==> config.mk <==
export PLATFORM = ihp-sg13g2
export DESIGN_NAME = machine_anode_scan_flat
export DESIGN_NICKNAME = d
export VERILOG_FILES = /design/src/rtl/machine_anode_scan_if.sv /design/src/rtl/machine_anode_scan.sv /design/src/flat_wrapper.sv
export SDC_FILE = /design/constraint.sdc
export NUM_CORES = 1
export LEC_CHECK = 0
export BUFFER_PORTS_ARGS = -buffer_cell sg13g2_buf_4
export CAP_MARGIN = 20
export CORE_MARGIN = 30
export CORE_UTILIZATION = 40
export CTS_CLUSTER_DIAMETER = 80
export DETAILED_ROUTE_END_ITERATION = 6
export HOLD_SLACK_MARGIN = 0.15
export PLACE_DENSITY = 0.6
export REMOVE_ABC_BUFFERS = 1
export SLEW_MARGIN = 25
export SYNTH_ARGS = -nofsm -noshare
export SYNTH_HDL_FRONTEND = slang
export SYNTH_SLANG_ARGS = --single-unit
==> constraint.sdc <==
create_clock -name system1000 -period 4.14 [get_ports system1000]
set_clock_uncertainty 0.05 [all_clocks]
set_input_delay 0.414 -clock system1000 [delete_from_list [all_inputs] [get_ports system1000]]
set_output_delay 0.414 -clock system1000 [all_outputs]
set_load 0.02 [all_outputs]
==> src/rtl/machine_anode_scan_if.sv <==
// Display-side bus of machine_anode_scan: shadow load and enable inputs, plus the
// registered anode/segment drive.
interface machine_anode_scan_if;
    logic [15:0] value;
    logic        load;
    logic [3:0]  dp;
    logic        enable;
    logic [3:0]  ds;
    logic [6:0]  seg;
    logic        dp_n;
    logic [1:0]  digit;
    logic        tick;

    modport master (
        output value, load, dp, enable,
        input  ds, seg, dp_n, digit, tick
    );

    modport slave (
        input  value, load, dp, enable,
        output ds, seg, dp_n, digit, tick
    );
endinterface

==> src/rtl/machine_anode_scan.sv <==
// 4-digit common-anode seven-segment scan driver with active-low strobes and segments.
// Optional ANODE_SCAN_DEADTIME_EN blanks the anode for the first cycle of every slot.
module machine_anode_scan #(
    parameter int unsigned DIV = 50000
) (
    input logic                 system1000,
    input logic                 system1000_rstn,
    machine_anode_scan_if.slave bus
);

    localparam logic [15:0] PreMax = 16'(DIV - 1);

    logic [15:0] pre_q, pre_d;
    logic [1:0]  digit_q, digit_d;
    logic [15:0] shadow_q, shadow_d;
    logic [3:0]  dp_sh_q, dp_sh_d;
    logic        run_q;
    logic        tick_q, tick_d;
    logic [3:0]  ds_q, ds_d;
    logic [6:0]  seg_q, seg_d;
    logic        dp_n_q, dp_n_d;

    function automatic logic [6:0] font(input logic [3:0] nib);
        logic [6:0] s;
        unique case (nib)
            4'h0: s = 7'b1000000;
            4'h1: s = 7'b1111001;
            4'h2: s = 7'b0100100;
            4'h3: s = 7'b0110000;
            4'h4: s = 7'b0011001;
            4'h5: s = 7'b0010010;
            4'h6: s = 7'b0000010;
            4'h7: s = 7'b1111000;
            4'h8: s = 7'b0000000;
            4'h9: s = 7'b0010000;
            4'hA: s = 7'b0001000;
            4'hB: s = 7'b0000011;
            4'hC: s = 7'b1000110;
            4'hD: s = 7'b0100001;
            4'hE: s = 7'b0000110;
            4'hF: s = 7'b0001110;
        endcase
        return s;
    endfunction

    always_ff @(posedge system1000) begin
        if (!system1000_rstn) begin
            pre_q    <= '0;
            digit_q  <= '0;
            shadow_q <= '0;
            dp_sh_q  <= '0;
            run_q    <= 1'b0;
            tick_q   <= 1'b0;
            ds_q     <= 4'hF;
            seg_q    <= 7'h7F;
            dp_n_q   <= 1'b1;
        end else begin
            pre_q    <= pre_d;
            digit_q  <= digit_d;
            shadow_q <= shadow_d;
            dp_sh_q  <= dp_sh_d;
            run_q    <= bus.enable;
            tick_q   <= tick_d;
            ds_q     <= ds_d;
            seg_q    <= seg_d;
            dp_n_q   <= dp_n_d;
        end
    end

    always_comb begin
        pre_d    = pre_q;
        digit_d  = digit_q;
        tick_d   = 1'b0;
        shadow_d = bus.load ? bus.value : shadow_q;
        dp_sh_d  = bus.load ? bus.dp : dp_sh_q;
        // The first enabled edge opens a fresh slot at pre=0 so it lasts a full DIV cycles.
        if (!bus.enable || !run_q) begin
            pre_d = '0;
        end else if (pre_q == PreMax) begin
            pre_d   = '0;
            digit_d = digit_q + 2'd1;
            tick_d  = 1'b1;
        end else begin
            pre_d = pre_q + 16'd1;
        end
    end

    always_comb begin
        ds_d   = 4'hF;
        seg_d  = 7'h7F;
        dp_n_d = 1'b1;
        if (bus.enable) begin
            ds_d   = ~(4'b0001 << digit_d);
            seg_d  = font(shadow_d[{digit_d, 2'b00} +: 4]);
            dp_n_d = ~dp_sh_d[digit_d];
`ifdef ANODE_SCAN_DEADTIME_EN
            if (pre_d == '0) begin
                ds_d = 4'hF;
            end
`endif
        end
    end

    assign bus.ds    = ds_q;
    assign bus.seg   = seg_q;
    assign bus.dp_n  = dp_n_q;
    assign bus.digit = digit_q;
    assign bus.tick  = tick_q;

endmodule

==> src/flat_wrapper.sv <==
// flat-port wrapper written by rule: the top's interface ports become plain ports
module machine_anode_scan_flat 
#(
    parameter int unsigned DIV = 50000
)
  (system1000, system1000_rstn, bus_value, bus_load, bus_dp, bus_enable, bus_ds, bus_seg, bus_dp_n, bus_digit, bus_tick);
  machine_anode_scan_if bus_i ();
  input logic system1000;
  input logic system1000_rstn;
  input wire logic [$bits(bus_i.value)-1:0] bus_value;
  input wire logic [$bits(bus_i.load)-1:0] bus_load;
  input wire logic [$bits(bus_i.dp)-1:0] bus_dp;
  input wire logic [$bits(bus_i.enable)-1:0] bus_enable;
  output wire logic [$bits(bus_i.ds)-1:0] bus_ds;
  output wire logic [$bits(bus_i.seg)-1:0] bus_seg;
  output wire logic [$bits(bus_i.dp_n)-1:0] bus_dp_n;
  output wire logic [$bits(bus_i.digit)-1:0] bus_digit;
  output wire logic [$bits(bus_i.tick)-1:0] bus_tick;
  assign bus_i.value = bus_value;
  assign bus_i.load = bus_load;
  assign bus_i.dp = bus_dp;
  assign bus_i.enable = bus_enable;
  assign bus_ds = bus_i.ds;
  assign bus_seg = bus_i.seg;
  assign bus_dp_n = bus_i.dp_n;
  assign bus_digit = bus_i.digit;
  assign bus_tick = bus_i.tick;
  machine_anode_scan #(.DIV(DIV)) u_core (.system1000(system1000), .system1000_rstn(system1000_rstn), .bus(bus_i));
endmodule
==> results of run 1 <==
-- layout by cell type, fill, tap and decap left out, types with 2 or more instances in the layout --
cell type and instances:
or3_2 2, nor4_2 2, nand3_1 5, or3_1 2, buf_4 47, inv_1 6
xnor2_1 11, nor3_1 10, nand2_1 13, dfrbpq_1 52, nor2b_1 3, a21oi_1 10
o21ai_1 19, and4_1 6, nor2_1 39, xor2_1 9, nand2b_1 6, and3_1 3
nand3b_1 6, and2_1 25, nand4_1 8, mux4_1 5, tiehi 52, buf_1 18
mux2_1 19
-- power breakdown --
| part | internal, mW | switching [mW] | total [mW] |
|---|---|---|---|
| Combinational | 0.0446 | 0.0405 | 0.0851 |
| Clock | 0.0832 | 0.113 | 0.197 |
| Sequential | 0.683 | 0.00365 | 0.687 |
| Total | 0.811 | 0.158 | 0.969 |
-- registers in the layout, indices dropped and copies added (netlist names) --
name and cells:
u_core.pre_q 16, u_core.shadow_q 16, u_core.bus.seg 7, u_core.bus.ds 4, u_core.dp_sh_q 4, u_core.bus.digit 2
u_core.bus.dp_n 1, u_core.bus.tick 1, u_core.run_q 1
-- worst max path at each step --
stage                     from           endpoint  slack, ps
5_1_grt        u_core.pre_q[0]  u_core.bus.seg[3]       1630
3_5_place_dp   u_core.pre_q[0]  u_core.bus.seg[3]       1920
6_report       u_core.pre_q[0]  u_core.bus.seg[3]       1910
3_3_place_gp        bus_enable  u_core.bus.seg[3]       2060
4_1_cts        u_core.pre_q[0]  u_core.bus.seg[3]       1900
2_1_floorplan  u_core.pre_q[0]  u_core.bus.seg[3]       2000
-- critical path: stages (launching register included) --
cell	delay [ps]
dfrbpq_1	240
nand4_1	190
nor4_2	170
nand4_1	290
buf_1	180
buf_1	140
o21ai_1	60
nand4_1	340
buf_1	220
a21oi_1	100
nor3_1	50
nand2b_1	90
-- cells by family after synthesis --
kind of cell / share of synthesized area
AOI/OAI and AO/OA: 0.0563
xor gates and xnor gates: 0.0566
DFF: 0.497
buffers and inverters: 0.0421
muxes: 0.104
and+or+nand+nor: 0.242
other: 0.00142
-- cell type report --
class,instances,area [um2],area share
clock buffer,9,131,0.0213
clock inverter,4,21.8,0.00355
inverter,2,10.9,0.00178
multi-input combinational,208,2360,0.384
sequential,52,2550,0.416
tie,52,377,0.0616
timing repair buffer,56,682,0.111
-- per-stage QoR --
stage / std cells / hold slack, ps
2_1_floorplan: 314 / 242
3_5_place_dp: 370 / 272
6_report: 383 / 285
3_3_place_gp: 370 / 259
4_1_cts: 383 / 287
5_1_grt: 383 / 275
-- metal layers --
metal | track usage | vias to the layer above | routed length, um
Metal1 | - | 1163 | -
Metal4 | 0 | 0 | 113
Metal2 | 0.0959 | 867 | 4440
Metal5 | 0 | - | 0
Metal3 | 0.0668 | 22 | 4060
==> key figures, run 1 <==
Outcome
  – Outcome: finished clean

Place
  – Post-DP HPWL: 6880 um
  – Post-place setup slack: 1920 ps
  – IO buf count: 38
  – GPL Wtd Cong: 0.507
  – Placed inst area: 5970 um2

Final layout
  – Post-route cell area: 6130 um2
  – ANT cells: 0
  – Nets: 405
  – Layout cell share with drive strength beyond 1: 0.141
  – Fillers: 746
  – Layout area overhead: 19.5%
  – Util after Layout: 0.495

Drt
  – Via density: 5.36
  – Drt pass-1 iters: 4
  – Initial DRC Count: 98
  – Wirelength per Cell: 22.5 um
  – WL final: 8620 um
  – Post-route ant nets: 0
  – DRC: 0
  – DR vias: 2052

Worst hold path
  – Worst hold stages: 1
  – Worst Hold Class: flop to flop
  – HP Start: u_core.pre_q[0]
  – Worst Hold End: u_core.pre_q[0]

Power
  – Final Power: 969 uW
  – Pwr Density: 158 nW/um2
  – Leakage power total: 414 nW
  – VDD IR max: 4930 uV

STA
  – Worst slew pin tran: 405 ps
  – Final setup viols: 0
  – Final Max Tran Viols: 0
  – Slew margin rel.: 0.839
  – Post-route setup slack: 1910 ps
  – Minimum clock period: 2230 ps
  – RSZ-0062 raised after global routing: false
  – Period utilisation layout: 0.540
  – FMAX: 0.448 GHz
  – Max-fanout violation count: 0
  – Post-Route Setup TNS: 0 ps
  – Hold Violations, Final: 0

Logic synthesis
  – Top post-synthesis cells by area: dfrbpq_1 (50%), mux2_1 (6.7%), nor2_1 (5.5%)
  – Most used DFF post-synth: dfrbpq_1
  – Post-synth top cells: dfrbpq_1 (52), nor2_1 (39), and2_1 (25)
  – Post-synth top area share: 0.497
  – FF+latch count, synth: 52
  – Syn Inst Count: 281
  – Seq/Total Area, Yosys: 0.497
  – Synth Cell Area: 5130 um2
  – Syn avg cell area: 18.2 um2
  – Top-count cell post-synth: dfrbpq_1
  – Yosys warning total: 1
  – Biggest area consumer among synthesized cells: dfrbpq_1
  – Synth unique cells: 32

Die
  – Die width: 173 um
  – Top Ports: 39
  – FP Rows: 29
  – TAP cells: 0
  – Die area: 30000 um2
  – Core area: 12400 um2
  – DIE HEIGHT: 173 um
  – Initial core utilization: 0.415

Worst setup path
  – Setup slack, reg-to-reg: 1910 ps
  – Crit Path Max Fanout: 8
  – CP endpoint kind: flop
  – Worst R2R Path Depth: 11
  – Critical R2R Capture: u_core.bus.seg[3]
  – Worst R2R Start: u_core.pre_q[0]
  – Crit path DAT: 2300 ps
  – Startpoint class of the critical path: flop
  – Crit Path Class: flop to flop
  – CP required: 4200 ps

CTS
  – Post-cts sizing count: 0
  – Root Buffer: buf_4
  – CTS Sinks: 52
  – CTS tree: built
  – Clock Latency Late Sink: 240 ps
  – Setup Buffers After CTS: 0
  – CTS Buffer Depth: 2
  – CTS clk-pin slew, worst paths: 50 ps
  – Inserted Clock Buffers: 9
  – Hold Buf Count CTS: 0
  – CTS HTree Levels: 3

Global route
  – Grt total ovfl: 0
  – Initial antenna violation count: 0
  – Number of global-route vias before repair: 2224
  – First-pass GRT wire length: 13700 um
  – Largest net degree at the start of global routing: 9
  – Total GRT Usage: 0.0399

Flow run
  – Total of max-cap violations: 0
No activity file was read; power rests on OpenSTA's default activity.
==> run 2, diff against run 1 <==
==> constraint.sdc (replaced) <==
create_clock -name system1000 -period 2.1 [get_ports system1000]
set_clock_uncertainty 0.05 [all_clocks]
set_input_delay 0.21 -clock system1000 [delete_from_list [all_inputs] [get_ports system1000]]
set_output_delay 0.21 -clock system1000 [all_outputs]
set_load 0.02 [all_outputs]
==> key figures, run 2 (synthesized netlist as in run 1, its figures left out) <==
Drt
  – Metal4 WL: 33 um
  – Initial DRC Count: 87
  – Metal3 wire len: 4150 um
  – WL final: 8780 um
  – Via density: 5.36
  – Metal2 Routed Length: 4600 um
  – Wirelength per Cell: 22.6 um
  – Drt pass-1 iters: 4
  – DR vias: 2085
  – Post-route ant nets: 0
  – DRC: 0

Global route
  – Number of global-route vias before repair: 2281
  – First-pass GRT wire length: 14300 um
  – Total GRT Usage: 0.0412
  – Initial antenna violation count: 0
  – Grt total ovfl: 0
  – Largest net degree at the start of global routing: 9

STA
  – Max-fanout violation count: 0
  – Period utilisation layout: 0.905
  – Worst slew pin tran: 420 ps
  – Final setup viols: 0
  – Minimum clock period: 1900 ps
  – RSZ-0062 raised after global routing: false
  – Slew margin rel.: 0.833
  – Hold Violations, Final: 0
  – FMAX: 0.526 GHz
  – Post-Route Setup TNS: 0 ps
  – Final Max Tran Viols: 0
  – Fin Hold WS: 182 ps

CTS
  – Root Buffer: buf_4
  – CTS Sinks: 52
  – Clock Latency Late Sink: 240 ps
  – CTS HTree Levels: 3
  – CTS Buffer Depth: 2
  – CTS tree: built
  – Post-cts sizing count: 0
  – Inserted Clock Buffers: 9
  – CTS clk-pin slew, worst paths: 50 ps
  – Setup Buffers After CTS: 0

Die
  – Initial core utilization: 0.415
  – Core area: 12400 um2
  – DIE HEIGHT: 173 um
  – Die area: 30000 um2
  – TAP cells: 0
  – Top Ports: 39
  – Die width: 173 um
  – FP Rows: 29

Final layout
  – Fillers: 709
  – Nets: 411
  – ANT cells: 0
  – Post-route cell area: 6180 um2
  – Layout area overhead: 20.6%
  – Layout cell share with drive strength beyond 1: 0.141
  – Multi-input logic area: 2360 um2
  – Commonest cells after routing, fill and taps aside: dfrbpq_1 (52), tiehi (52), buf_4 (47)
  – Final std cells w/o fill: 389
  – Util after Layout: 0.500
  – Flip-flop and latch area: 2550 um2

Worst setup path
  – Crit-path cells: nand4_1 > nor4_2 > nand4_1 > buf_1 > buf_1 > o21ai_1 > nand4_1 > buf_1 > and2_1 > nor3_1 > nand2b_1
  – Crit-path leading delay family: simple AND/OR/NAND/NOR gates
  – Startpoint class of the critical path: flop
  – CP endpoint kind: flop
  – Crit Path Class: flop to flop
  – Crit path DAT: 1980 ps
  – CP max stage delay: 240 ps
  – Crit Path Max Fanout: 7
  – Worst path bufs/invs: 3
  – Crit-path slowest cell: dfrbpq_1
  – CP required: 2180 ps

Power
  – VDD IR max: 2450 uV
  – Pwr Density: 310 nW/um2
  – Leakage power total: 416 nW

Flow run
  – Total of max-cap violations: 0

Worst hold path
  – Worst Hold Class: primary input to flop

Place
  – Placed cell count: 375
  – GPL Wtd Cong: 0.509
  – Post-DP HPWL: 6980 um
  – Placed inst area: 6010 um2
  – IO buf count: 38

Outcome
  – Outcome: finished clean
[run 2: cell types whose count changed in the layout (fill, tap and decap cells not counted), sizes merged]
cell         delta
buf             +5
dlygate4sd3     +1
[run 2: cell type report]
class / instances / area share
clock buffer: 9 / 0.0211
timing repair buffer: 62 / 0.119
multi-input combinational: 208 / 0.381
inverter: 2 / 0.00176
clock inverter: 4 / 0.00352
sequential: 52 / 0.412
tie: 52 / 0.0611
[run 2: stage by stage]
stage | setup slack (ps) | power (mW)
floorplan | -37.8 | 1.47
global placement | 302 | 1.54
detailed placement | 244 | 1.54
CTS | 213 | 1.94
global route | 33.4 | 1.99
finish | 199 | 1.92
[run 2: layer usage]
metal,part of all wire,vias up,global-route usage
Metal3,0.47,7,0.0684
Metal4,0.0038,0,0
Metal5,0,-,0
Metal1,-,1180,-
Metal2,0.52,898,0.100
[run 2: tightest hold or removal path: stages]
cell and delay [ps]:
buf_4 60, a21oi_1 120, nor2b_1 50
[run 2: path summary, 6_finish.rpt]
path	startpoint	endpoint	slack, ps	cells after the start
hold / removal	bus_dp[0]	u_core.dp_sh_q[0]	180	3
setup / recovery	u_core.pre_q[0]	u_core.bus.seg[3]	200	11
hold reg to reg	u_core.pre_q[0]	u_core.pre_q[0]	290	1
setup reg to reg	u_core.pre_q[0]	u_core.bus.seg[3]	200	11
[run 2: report_power, final]
group	internal (mW)	switching, mW	total (mW)
registers	1.35	0.00713	1.35
clock network	0.164	0.226	0.391
logic	0.0905	0.0812	0.172
[run 2: what timing repair did]
| item | CTS | global route |
|---|---|---|
| endpoints found under the hold margin | 2 | 0 |
| setup endpoints to repair | 0 | 0 |
| hold buffers | 1 | 0 |
